==> config.mk <==
export PLATFORM = ihp-sg13g2
export DESIGN_NAME = interval_timer
export DESIGN_NICKNAME = d
export VERILOG_FILES = /design/src/rtl/interval_timer.sv
export SDC_FILE = /design/constraint.sdc
export NUM_CORES = 1
export LEC_CHECK = 0
export ABC_AREA = 0
export ABC_CLOCK_PERIOD_IN_PS = 1500
export BUFFER_PORTS_ARGS = -buffer_cell sg13g2_buf_2
export CAP_MARGIN = 40
export CORE_MARGIN = 18
export CORE_UTILIZATION = 25
export CTS_CLUSTER_SIZE = 8
export DETAILED_ROUTE_END_ITERATION = 10
export GPL_TIMING_DRIVEN = 0
export PLACE_DENSITY_LB_ADDON = 0.12
export SLEW_MARGIN = 15
export SYNTH_ARGS = -nofsm -noshare
export SYNTH_HDL_FRONTEND = slang
export SYNTH_SLANG_ARGS = --single-unit
export TNS_END_PERCENT = 30
==> constraint.sdc <==
create_clock -name clk -period 1.5 [get_ports clk]
set_input_delay 0.15 -clock clk [delete_from_list [all_inputs] [get_ports clk]]
set_output_delay 0.15 -clock clk [all_outputs]
set_load 0.05 [all_outputs]
==> src/rtl/interval_timer.sv <==
// ---------------------------------------------------------------------------
// interval_timer
//
// The security FSM asks for an interval with a start pulse. This block sends
// the interval select to the time-parameter table, reads back the duration in
// seconds, and counts it down using an internal 1 Hz enable derived from the
// system clock. When the count finishes, it pulses expired.
//
// Ports:
//   clk            system clock; all state changes on the rising edge
//   reset          asynchronous, active-high; clears all state
//   start_timer    1-cycle start/restart request (wins in every state)
//   interval_in    interval requested by the FSM, sampled with start_timer
//   param_sel      registered select driven to the time-parameter table
//   param_value    duration (seconds) returned by the table for param_sel
//   busy           high while loading or counting
//   remaining      seconds left (registered)
//   one_hz_enable  1-cycle pulse at each second boundary while counting
//   expired        1-cycle pulse when the interval completes
// ---------------------------------------------------------------------------
module interval_timer #(
  parameter int CLK_FREQ = 25_000_000,
  parameter int VALUE_W  = 4
) (
  input  logic               clk,
  input  logic               reset,
  input  logic               start_timer,
  input  logic [1:0]         interval_in,
  output logic [1:0]         param_sel,
  input  logic [VALUE_W-1:0] param_value,
  output logic               busy,
  output logic [VALUE_W-1:0] remaining,
  output logic               one_hz_enable,
  output logic               expired
);

  localparam int               DIV_W    = $clog2(CLK_FREQ);
  localparam logic [DIV_W-1:0] DIV_LAST = DIV_W'(CLK_FREQ - 1);

  typedef enum logic [1:0] {
    IDLE,
    LOAD,
    COUNT,
    DONE
  } state_t;

  state_t             state;
  state_t             next_state;
  logic [DIV_W-1:0]   divider;
  logic               tick;
  logic               second_wrap;

  // A second boundary only exists while counting; the divider is held at
  // zero in every other state.
  assign second_wrap = (state == COUNT) && (divider == DIV_LAST);

  // State register.
  always_ff @(posedge clk or posedge reset) begin
    if (reset) begin
      state <= IDLE;
    end else begin
      state <= next_state;
    end
  end

  // Next-state logic. A start request aborts whatever is in progress and
  // goes back to LOAD, so a restart never produces an expiry for the
  // interval it cut short. A zero duration skips counting entirely.
  always_comb begin
    next_state = state;
    if (start_timer) begin
      next_state = LOAD;
    end else begin
      case (state)
        IDLE:    next_state = IDLE;
        LOAD:    next_state = (param_value != '0) ? COUNT : DONE;
        COUNT:   next_state = (second_wrap && remaining == VALUE_W'(1)) ? DONE : COUNT;
        DONE:    next_state = IDLE;
        default: next_state = IDLE;
      endcase
    end
  end

  // Datapath: table select, seconds divider, remaining count and tick pulse.
  // LOAD exists so the table has one full cycle to settle on the new select
  // before param_value is captured. Later changes to param_value are ignored.
  always_ff @(posedge clk or posedge reset) begin
    if (reset) begin
      param_sel <= 2'b00;
      divider   <= '0;
      remaining <= '0;
      tick      <= 1'b0;
    end else begin
      tick <= 1'b0;
      if (start_timer) begin
        param_sel <= interval_in;
        divider   <= '0;
      end else begin
        case (state)
          LOAD: begin
            remaining <= param_value;
            divider   <= '0;
          end
          COUNT: begin
            if (second_wrap) begin
              divider <= '0;
              tick    <= 1'b1;
              if (remaining != '0) begin
                remaining <= remaining - VALUE_W'(1);
              end
            end else begin
              divider <= divider + DIV_W'(1);
            end
          end
          default: begin
            divider <= '0;
          end
        endcase
      end
    end
  end

  // Output decode from the current state.
  always_comb begin
    busy    = (state == LOAD) || (state == COUNT);
    expired = (state == DONE);
  end

  assign one_hz_enable = tick;

endmodule

After elaboration in Yosys (flattened, before gate mapping)
Cells that the tools add are included.
- multiplexer cells: 13
- bitwise operators: 1
- add/sub/neg operators: 2
- reductions and logical operators: 9
- eq/ne operators: 7
- operators by type and width (cell ; count):
    $mux W25 ; 3
    $add A25 B1 Y25 const B ; 1
    $eq A25 B25 Y1 const B ; 1
    $mux W4 ; 2
    $pmux W4 S2 ; 1
    $reduce_bool A4 Y1 ; 2
    $pmux W2 S3 ; 1
    $mux W1 ; 5
    $eq A2 B2 Y1 const B ; 2
    $eq A4 B1 Y1 const B ; 1
    $reduce_and A4 Y1 ; 1
    $sub A4 B1 Y4 const B ; 1
    $eq A2 B1 Y1 const B ; 1
    $logic_and A1 B1 Y1 ; 2
    $logic_not A2 Y1 ; 1
    $mux W2 ; 1
    $ne A2 B1 Y1 const B ; 1
    $ne A2 B2 Y1 const B ; 1
    $reduce_bool A2 Y1 ; 1
    $reduce_or A2 Y1 ; 1
    $logic_or A1 B1 Y1 ; 1
    $not A1 Y1 ; 1
- output and inout port bits: 9
- input bits: 9
- register bits: 34

Logic depth before layout (Yosys ltp)
Gate-level depths: netlist (run 1).
- depth in word-level cells: 6
- gate-level depth with buffers: 7
- mapped depth without buffers: 5

Worst setup path after synthesis (run 1)
No wires, ideal clock.
- path kind: register to register
- start: reg divider[1]
- end: reg divider[23]
- arrival time: 1037 ps
- data required time: 1383 ps
- setup time: 117 ps
- stages on the path, launching flop included: 7
- path slack: 346 ps
- cells stage by stage: dfrbpq_1 nand4_1 buf_4 nor4_2 nand4_1 nor3_1 a21o_1
- cells in the longest elaborated chain, start to end: 5
- elaborated cells on any way between the ends: 6
- classes of those cells: 1 x add/sub; 1 x eq/ne; 3 x mux; 1 x reduce/logical
- ends and longest elaborated chain (element ; line ; RTL):
    from (decl) ; 49 ; logic [DIV_W-1:0] divider;
    from (signal assigned) ; 112 ; divider <= divider + DIV_W'(1);
    branches (longest 2 deep; another with $add A25 B1 Y25) ; - ;
    $mux W25 (*) ; 105 ; if (second_wrap) begin
    $mux W25 (*) ; 99 ; case (state)
    $mux W25 (*) ; 95 ; if (start_timer) begin
Mark *: on every way between the ends.
A chain may end at the register's enable or synchronous reset.

Worst setup path in the final report (run 1)
- start: reg state[0]
- end: reg divider[6]
- cells in the longest elaborated chain, start to end: 5
- ends and longest elaborated chain (element ; line ; RTL):
    from (decl) ; 47 ; state_t state;
    from (signal assigned) ; 62 ; state <= next_state;
    $eq A2 B2 Y1 (*) ; 55, 99 ;
    $logic_and A1 B1 Y1 ; 55 ; assign second_wrap = (state == COUNT) && (divider == DIV_LAST);
    $mux W25 ; 105 ;
    $mux W25 (*) ; 99 ;
    $mux W25 (*) ; 95 ;
Every way passes the cells marked *; elsewhere a longest branch is shown, timed or not.

==> results of run 1 <==
## cell usage in the layout, fill, tap and decap left out, types with 4 or more instances in the layout
| master | instances |
|---|---|
| xor2_1 | 15 |
| a21oi_1 | 5 |
| nand2b_1 | 7 |
| buf_4 | 11 |
| nor4_1 | 6 |
| buf_1 | 12 |
| nand4_1 | 12 |
| nand2_1 | 13 |
| and2_1 | 6 |
| dfrbpq_1 | 34 |
| nor2_1 | 37 |
| nor3_1 | 4 |
| xnor2_1 | 7 |
| buf_2 | 19 |
| inv_1 | 10 |
| o21ai_1 | 5 |
| nand3_1 | 8 |
## layout make-up
type | count | area [um2] | share of cell area
Buffer | 6 | 68.9 | 0.0190
Clock buffer | 9 | 131 | 0.0360
Clock inverter | 6 | 32.7 | 0.00900
Inverter | 4 | 21.8 | 0.00600
Multi-Input combinational cell | 143 | 1440 | 0.398
Sequential cell | 34 | 1670 | 0.459
Timing Repair Buffer | 29 | 267 | 0.0735
## where the power goes
group | switching, uW | total [uW] | internal (uW)
clock | 233 | 465 | 232
combinational | 102 | 152 | 50.7
sequential | 17.6 | 1270 | 1250
total | 352 | 1880 | 1530
## critical path, cell delays in order (launching register included)
cell and delay [ps]:
dfrbpq_1 220, nand2b_2 190, nor4_1 240, nand4_1 180, nand2b_1 120, buf_8 100
buf_2 120, nor2_1 60
## cells by family after synthesis
logic type | count (synthesis) | synth area share
AO/OA/AOI/OAI | 13 | 0.0404
XOR/XNOR | 22 | 0.100
flip-flops | 34 | 0.522
multiplexers | 2 | 0.0114
AND/OR/NAND/NOR | 106 | 0.298
buffers and inverters | 10 | 0.0284
## Yosys cell counts, types with 5 or more instances
master    instances  area [um2]
nand2b_1          7        63.5
and2_1            6        54.4
nand4_1          12         131
nand2_1          13        94.3
a21oi_1           5        45.4
nor4_1            7        76.2
nor2_1           37         269
xnor2_1           7         102
nand3_1           8        72.6
xor2_1           15         218
dfrbpq_1         34        1670
o21ai_1           5        45.4
## per-stage QoR
step,utilization,setup TNS [ps],hold slack [ps]
floorplan,-,0,267
global placement,0.271,0,308
detailed placement,0.276,-1590,309
CTS,0.291,0,101
global route,0.295,0,91.5
finish,0.295,0,116
## repair_timing
item / CTS / global route
endpoints found under the setup margin: 8 / 11
resized for setup: 0 / 3
setup buffers: 2 / 2
pin swaps: 0 / 1
## per-layer routing
metal | up-vias | track usage | part of all wire
Metal3 | 15 | 0.0661 | 0.51
Metal2 | 664 | 0.0884 | 0.48
Metal5 | - | 0 | 0
Metal1 | 748 | - | -
Metal4 | 0 | 0 | 0.014
## flip-flops by register name, indices dropped and copies added, names as in the netlist
signal,cells
remaining,4
param_sel,2
state,2
divider,25
one_hz_enable,1
## worst paths after layout
kind,from,to,slack (ps),depth (start not counted)
hold / removal,param_value[3],remaining[3],120,3
hold reg to reg,param_sel[0],param_sel[0],320,1
setup / recovery,state[0],divider[6],150,7
max in group asynchronous,reset,divider[7],850,4
min in group asynchronous,reset,divider[6],340,3
setup reg to reg,state[0],divider[6],150,7
==> metrics.md, run 1 <==
| Metric | Value |
|---|---|
| Synth Warn # | `1` |
| DRT Pass-1 Iters | `4` |
| Slew @ Worst Pin | `318 ps` |
| Max-slew violations | `0` |
| Clock Pin Slew Worst Setup and Hold Paths | `40 ps` |
| Status | `complete, no violations` |
| Fmax | `0.740 GHz` |
| Initial core utilization | `0.259` |
| Vias in the first global route | `1441` |
| CTS root buf | `buf_4` |
| CP startpoint kind | `flop` |
| Clock buffer depth | `2` |
| Routed WL | `5790 um` |
| Metal4 wire length | `79 um` |
| Max-fanout violation count | `0` |
| Crit Path Max Fanout | `8` |
| Mapped Cells | `187` |
| Setup crit end kind | `flop` |
| ANT cells | `0` |
| First-pass GRT wire length | `9090 um` |
| Die area | `0.0222 mm2` |
| Avg Inst Size Synth | `17.1 um2` |
| Hold-fix buffers, CTS | `0` |
| Final setup fails | `0` |
| DRC Markers | `0` |
| Total power | `1880 uW` |
| Num rows | `29` |
| Vias | `1427` |
| Part of the Yosys area used for sequential elements | `0.522` |
| Metal2 WL | `2780 um` |
| Main synth FF type | `dfrbpq_1` |
| GRT overflow | `0` |
| Via density | `6.18` |
| Area grow syn2layout | `13.8%` |
| Min Tclk post-route | `1350 ps` |
| Leak Pwr | `0.549 uW` |
| Critical path class | `flop to flop` |
| Post-Layout Cell Count | `231` |
| CTS HTree Levels | `3` |
| Layout cell share with drive strength beyond 1 | `0.152` |
| Cell Area, Placed | `0.00340 mm2` |
| PwrDens | `519 mW/mm2` |
| Net count, final | `236` |
| Initial antenna violation count | `0` |
| Slew HR | `0.873` |
| Final Hold Viols | `0` |
| Routed Antenna Nets | `0` |
| Largest net degree at the start of global routing | `9` |
| Starting DRT DRC Count | `95` |
| Width of the chip | `149 um` |
| Setup Skew | `4.48 ps` |
| Final period util | `0.900` |
| GP Congestion | `0.436` |
| Fin area | `0.00363 mm2` |
| Synth Register Bits | `34` |
| Die Span Y | `149 um` |
| Post-DP HPWL | `4240 um` |
| RSZ-0062 raised after global routing | `false` |
| Hold Crit Class | `primary input to flop` |
| Metal3 Routed Length | `2930 um` |
| Cell variety after synth | `30` |
| Worst skew pair latency | `230 ps` |
| Core area | `0.0123 mm2` |
| I/O pin total | `18` |
| Sink Count | `34` |
| Port Buffers | `16` |
| Synth Net Count | `196` |
| Cell Area, Synth | `0.00319 mm2` |
| Worst EP required | `1610 ps` |
| Dpl ws | `-207 ps` |
| Critical path arrival | `1460 ps` |
| Worst vdd ir | `0.00519 V` |
| All-layer global routing usage | `0.0380` |
| CTS tree | `built` |
| Wire per inst | `25.1 um` |
| Fillcell total | `848` |
| N_taps | `0` |
| Worst setup margin | `150 ps` |
| CTS buffer count | `9` |
| Dpl cells | `212` |
| Maxcap violations | `0` |
No activity file was read; power rests on OpenSTA's default activity.
==> run 2, diff against run 1 <==
--- a/config.mk
+++ b/config.mk
@@ -9,6 +9,7 @@
 export ABC_CLOCK_PERIOD_IN_PS = 1500
 export BUFFER_PORTS_ARGS = -buffer_cell sg13g2_buf_2
 export CAP_MARGIN = 40
+export CORE_ASPECT_RATIO = 1.1
 export CORE_MARGIN = 18
 export CORE_UTILIZATION = 25
 export CTS_CLUSTER_SIZE = 8
==> run 2 against run 1 <==
  * Register-to-register slack worse by 30 ps
  * Global-route usage is 0.22 points higher
  * Die area hardly changed
  * Worst hold slack worse by 2.6 ps
  * Routed wire length is 2.0% higher
  * Design area is 0.90% lower
  * Via count is 1.3% lower
  * Clock skew is 1.6 ps higher
  * Fmax is 1.9% lower
  * Power is 0.52% higher
  * Non-clock buffer count is 3 lower
  * Critical path depth is 1 lower
==> metrics.md, run 2 (synthesis gave the netlist of run 1 again) <==
| Metric | Value |
|---|---|
| Cell Chain, Critical Path | `nand4_1 -> buf_4 -> nor4_2 -> nand4_1 -> xor2_1 -> nor2_1` |
| GRT overflow | `0 (unchanged)` |
| ANT cells | `0 (unchanged)` |
| PwrDens | `526 mW/mm2 (+1.4%)` |
| Initial antenna violation count | `0 (unchanged)` |
| Leak Pwr | `0.565 uW (+3.0%)` |
| Vias | `1409 (-1.3%)` |
| Die area | `0.0222 mm2 (about the same)` |
| Clock Power Share | `0.251 (+0.004)` |
| Hold Crit Class | `primary input to flop` |
| Wire per inst | `25.9 um (+3.4%)` |
| Routed WL | `5910 um (+2.0%)` |
| Final Hold Viols | `0 (unchanged)` |
| Worst vdd ir | `0.00652 V (+26%)` |
| R2r setup slk | `120 ps (-30 ps)` |
| Slowest cell on the critical path | `nor4_2` |
| Slew HR | `0.843 (-0.0301)` |
| Routed Antenna Nets | `0 (unchanged)` |
| Final setup fails | `0 (unchanged)` |
| Starting DRT DRC Count | `77 (-19%)` |
| Num rows | `31 (+6.9%)` |
| Cell Area, Placed | `0.00339 mm2 (-0.21%)` |
| CTS root buf | `buf_4` |
| Worst EP required | `1610 ps (about the same)` |
| Largest net degree at the start of global routing | `9 (unchanged)` |
| R2R Path Start | `divider[1]` |
| Port Buffers | `16 (unchanged)` |
| Crit path to | `divider[21]` |
| All-layer global routing usage | `0.0402 (+0.00220)` |
| Biggest register | `divider` |
| Sink Count | `34 (unchanged)` |
| N_taps | `0 (unchanged)` |
| CTS buffer count | `9 (unchanged)` |
| Pint | `1530 uW (about the same)` |
| CP startpoint | `divider[1]` |
| CP startpoint kind | `flop` |
| Status | `complete, no violations` |
| Most frequent cells in the layout | `36 x nor2_1, 34 x dfrbpq_1, 18 x buf_2` |
| Leading registers by flop count | `divider (25), remaining (4)` |
| Net count, final | `233 (-1.3%)` |
| Hold-fix buffers, CTS | `0 (unchanged)` |
| Maxcap violations | `0 (unchanged)` |
| Width of the chip | `144 um (-3.5%)` |
| Switching Power | `362 uW (+2.9%)` |
| Reg2reg end | `divider[21]` |
| Area grow syn2layout | `12.8%` |
| Setup Skew | `6.10 ps (+1.62 ps)` |
| Fin area | `0.00360 mm2 (-0.90%)` |
| Sequential Power Share | `0.669 (-0.003)` |
| Clock Pin Slew Worst Setup and Hold Paths | `40 ps (about the same)` |
| Max stage delay on crit path | `360 ps (+120 ps)` |
| DRC Markers | `0 (unchanged)` |
| Most used cell, CP | `nand4_1` |
| Min Tclk post-route | `1380 ps (+26.0 ps)` |
| Clock buffer depth | `2 (unchanged)` |
| Fillcell total | `866 (+2.1%)` |
| Core area | `0.0125 mm2 (+1.9%)` |
| CTS tree | `built` |
| GP Congestion | `0.436 (unchanged)` |
| Die Span Y | `154 um (+3.7%)` |
| Initial core utilization | `0.254 (-0.00476)` |
| Crit Path Max Fanout | `8 (unchanged)` |
| I/O pin total | `18 (unchanged)` |
| Switching share of power | `0.191 (+0.00451)` |
| Worst skew pair latency | `230 ps (about the same)` |
| Power share of the combinational group | `0.080 (about the same)` |
| First-pass GRT wire length | `9680 um (+6.5%)` |
| DRT Pass-1 Iters | `4 (unchanged)` |
| Post-DP HPWL | `4380 um (+3.4%)` |
| RSZ-0062 raised after global routing | `false` |
| Fmax | `0.726 GHz (-1.9%)` |
| Final period util | `0.918 (+0.0173)` |
| CTS HTree Levels | `3 (unchanged)` |
| Post-Layout Cell Count | `228 (-1.3%)` |
| Layout cell share with drive strength beyond 1 | `0.149 (-0.00239)` |
| Max reg flops | `25 (unchanged)` |
| Max-fanout violation count | `0 (unchanged)` |
| Max-slew violations | `0 (unchanged)` |
| Critical path arrival | `1480 ps (+20 ps)` |
| Critical path class | `flop to flop` |
| Commonest non-fill, non-tap cell in the layout | `nor2_1` |
| FF-to-FF path depth | `6 (-1)` |
| Setup crit end kind | `flop` |
| Slew @ Worst Pin | `393 ps (+75.4 ps)` |
| Via density | `6.18 (about the same)` |
| Dpl cells | `211 (-0.47%)` |
| Hold depth | `2 (-1)` |
| Vias in the first global route | `1526 (+5.9%)` |
## run 2: changes by cell type in the layout (fill, tap and decap cells not counted)
cell | previous run | this run
nor4_1 | 6 | 5
buf_2 | 19 | 18
nor2_2 | 0 | 1
buf_4 | 11 | 10
nor2_1 | 37 | 36
buf_8 | 2 | 1
nor4_2 | 2 | 3
## run 2: timing repair
action                     4_1_cts  5_1_grt
pin swaps                        1        1
setup endpoints to repair        8       10
resized for setup                0        4
setup buffers                    1        1
## run 2: layer usage
metal	wire, um	GRT usage
Metal5	0	0
Metal4	72	0.000815
Metal3	2810	0.0664
Metal2	3030	0.0966
## run 2: through the flow
step	hold WS, ps	total power (uW)	utilization	TNS (ps)	setup WS (ps)
floorplan	267	1380	-	0	346
global placement	303	1430	0.266	0	42.6
detailed placement	300	1440	0.271	-1600	-206
CTS	106	1920	0.284	0	18.2
global route	85.4	1980	0.287	0	4.77
finish	113	1890	0.287	0	123
## run 2: worst min-delay path by stage
stage	from	endpoint	slack, ps
2_1_floorplan	param_value[3]	remaining[3]	270
3_3_place_gp	divider[0]	divider[0]	300
3_5_place_dp	divider[0]	divider[0]	300
4_1_cts	param_value[3]	remaining[3]	110
5_1_grt	param_value[3]	remaining[3]	90
6_report	interval_in[0]	param_sel[0]	110
## run 2: power groups by stage
stage | logic, uW | registers, uW | clock network, uW
floorplan | 65.6 | 1320 | 0
global placement | 149 | 1280 | 0
detailed placement | 153 | 1280 | 0
CTS | 154 | 1270 | 497
global route | 164 | 1270 | 543
finish | 151 | 1270 | 476
## run 2: area by class of cell
| cell class | instances | area (um2) | share of cell area |
|---|---|---|---|
| Clock buffer | 9 | 131 | 0.0363 |
| Clock inverter | 6 | 32.7 | 0.00908 |
| Buffer | 6 | 68.9 | 0.0192 |
| Sequential cell | 34 | 1670 | 0.463 |
| Timing Repair Buffer | 26 | 220 | 0.0610 |
| Inverter | 4 | 21.8 | 0.00605 |
| Multi-Input combinational cell | 143 | 1460 | 0.405 |
## run 2: critical path, delay by kind of cell (launching register included)
family,cells,cell delay [ps]
DFF,1,220
and+or+nand+nor,4,770
xor gates and xnor gates,1,130
buffers and inverters,1,130
==> run 3, diff against run 2 <==
--- a/config.mk
+++ b/config.mk
@@ -11,10 +11,11 @@
 export CAP_MARGIN = 40
 export CORE_ASPECT_RATIO = 1.1
 export CORE_MARGIN = 18
-export CORE_UTILIZATION = 25
+export CORE_UTILIZATION = 45
 export CTS_CLUSTER_SIZE = 8
 export DETAILED_ROUTE_END_ITERATION = 10
 export GPL_TIMING_DRIVEN = 0
+export MAX_ROUTING_LAYER = Metal4
 export PLACE_DENSITY_LB_ADDON = 0.12
 export SLEW_MARGIN = 15
 export SYNTH_ARGS = -nofsm -noshare
==> run 3 against run 2 <==
  * Clock-buffer cell count stayed put
  * Via count is 2.9% higher
  * Sequential share of layout area is 0.070 points lower
  * Sequential power hardly changed
  * Clock skew is 0.88 ps higher
  * Design area is 0.15% higher
  * Utilization is 23 points higher
  * First-iteration DRC count is 78% higher
  * Register-to-register slack hardly changed
==> metrics.md, run 3 (synthesis gave the netlist of run 1 again) <==
| Metric | Value |
|---|---|
| Hold Crit Class | `primary input to flop` |
| I/O pin total | `18 (unchanged)` |
| Die area | `0.0145 mm2 (-35%)` |
| Max-fanout violation count | `0 (unchanged)` |
| CTS tree | `built` |
| Worst EP required | `1600 ps (about the same)` |
| Setup crit end kind | `flop` |
| GP Congestion | `0.603 (+38%)` |
| Max reg flops | `25 (unchanged)` |
| Num rows | `23 (-26%)` |
| DRT Pass-1 Iters | `4 (unchanged)` |
| Initial antenna violation count | `0 (unchanged)` |
| Max-slew violations | `0 (unchanged)` |
| CP startpoint | `divider[9]` |
| Die Span Y | `124 um (-20%)` |
| N_taps | `0 (unchanged)` |
| CTS root buf | `buf_4` |
| Dpl ws | `-135 ps (+71.4 ps)` |
| Vias | `1450 (+2.9%)` |
| Worst vdd ir | `0.00189 V (-71%)` |
| Leak Pwr | `0.221 uW (-61%)` |
| Most frequent cells in the layout | `37 x nor2_1, 34 x dfrbpq_1, 19 x buf_2` |
| Area grow syn2layout | `13.0%` |
| Clock Pin Slew Worst Setup and Hold Paths | `40 ps (about the same)` |
| Net count, final | `234 (+0.43%)` |
| Slew @ Worst Pin | `392 ps (-1.23 ps)` |
| RSZ-0062 raised after global routing | `false` |
| Total power | `1880 uW (-0.91%)` |
| Post-DP HPWL | `4040 um (-7.7%)` |
| GRT overflow | `0 (unchanged)` |
| CTS buffer count | `9 (unchanged)` |
| Final Core Density | `0.520 (+0.233)` |
| Reg2reg end | `divider[23]` |
| Final Hold Viols | `0 (unchanged)` |
| Dpl cells | `212 (+0.47%)` |
| Setup Skew | `6.99 ps (+0.884 ps)` |
| R2r setup slk | `120 ps (about the same)` |
| Width of the chip | `116 um (-19%)` |
| Core area | `0.00693 mm2 (-45%)` |
| Critical path arrival | `1490 ps (about the same)` |
| Crit path to | `divider[23]` |
| Sink Count | `34 (unchanged)` |
| Initial core utilization | `0.460 (+0.206)` |
| Post-Layout Cell Count | `229 (+0.44%)` |
| DRC Markers | `0 (unchanged)` |
| Slew HR | `0.844 (about the same)` |
| Commonest non-fill, non-tap cell in the layout | `nor2_1` |
| Slowest cell on the critical path | `nor4_2` |
| CTS HTree Levels | `3 (unchanged)` |
| Crit Path Max Fanout | `8 (unchanged)` |
| FF-to-FF path depth | `5 (-1)` |
| Routed WL | `5430 um (-8.1%)` |
| Max stage delay on crit path | `390 ps (+30 ps)` |
| Setup TNS | `0 ps (unchanged)` |
| Biggest register | `divider` |
| Status | `complete, no violations` |
| Worst setup margin | `117 ps (-6.45 ps)` |
| All-layer global routing usage | `0.0772 (+0.0370)` |
| Leading registers by flop count | `divider (25), remaining (4)` |
| Port Buffers | `16 (unchanged)` |
| Routed Antenna Nets | `0 (unchanged)` |
| PwrDens | `521 mW/mm2 (-1.1%)` |
| R2R Path Start | `divider[9]` |
| Starting DRT DRC Count | `137 (+78%)` |
| Via density | `6.33 (+2.5%)` |
| CP startpoint kind | `flop` |
| Fillcell total | `400 (-54%)` |
| Largest net degree at the start of global routing | `9 (unchanged)` |
| Min Tclk post-route | `1380 ps (+6.45 ps)` |
| Vias in the first global route | `1469 (-3.7%)` |
| Critical path class | `flop to flop` |
| First-pass GRT wire length | `8980 um (-7.2%)` |
| Cell Chain, Critical Path | `nand3_1 -> nor4_2 -> nand4_1 -> nor3_1 -> a21o_1` |
| Layout cell share with drive strength beyond 1 | `0.148 (-0.000651)` |
| Worst skew pair latency | `220 ps (about the same)` |
| Final period util | `0.922 (+0.00430)` |
| Final setup fails | `0 (unchanged)` |
| Fmax | `0.723 GHz (-0.47%)` |
| ANT cells | `0 (unchanged)` |
| Wire per inst | `23.7 um (-8.5%)` |
| Clock buffer depth | `2 (unchanged)` |
| Maxcap violations | `0 (unchanged)` |
[run 3: power by group]
group	switching (uW)	internal, uW	total (uW)
registers	17.6	1250	1270
logic	102	50.7	153
clock network	225	232	457
total	345	1530	1880
[run 3: worst max-delay path, delay by kind of cell, from the launching register on]
kind	cells	cell delay [ps]
AND/OR/NAND/NOR	4	940
AO/OA/AOI/OAI	1	90
flip-flops	1	240
[run 3: layout make-up]
class,count,area [um2],area share
multi-input cells,143,1460,0.404
plain buffers,6,68.9,0.0191
clock inverters,6,32.7,0.00906
repair buffers,27,229,0.0634
inverters,4,21.8,0.00604
flip-flops and latches,34,1670,0.462
clock buffers,9,131,0.0363
[run 3: metrics by stage]
stage,hold WS (ps),area (um2)
2_1_floorplan,267,3190
3_3_place_gp,296,3330
3_5_place_dp,309,3400
4_1_cts,121,3570
5_1_grt,112,3600
6_report,127,3600
[run 3: routing by layer]
layer | wire (um) | vias to the layer above | global-route usage
Metal1 | - | 749 | -
Metal2 | 2950 | 669 | 0.149
Metal3 | 2320 | 32 | 0.0816
Metal4 | 156 | 0 | 0
Metal5 | 0 | - | -
[run 3: repair_timing]
action                                  4_1_cts  5_1_grt
endpoints found under the setup margin        8       10
pin swaps                                     0        0
setup buffers                                 1        1
hold buffers                                  0        0
resized for setup                             0        4
cloned                                        0        0
[run 3: how the worst min path moves through the flow]
stage                     cells after the start      startpoint           end  slack [ps]
final                                         2  interval_in[0]  param_sel[0]         130
after global routing                          2  interval_in[1]  param_sel[1]         110
after CTS                                     2  interval_in[1]  param_sel[1]         120
after detailed placement                      1      divider[0]    divider[0]         310
after global placement                        1      divider[0]    divider[0]         300
after floorplan                               2  param_value[3]  remaining[3]         270
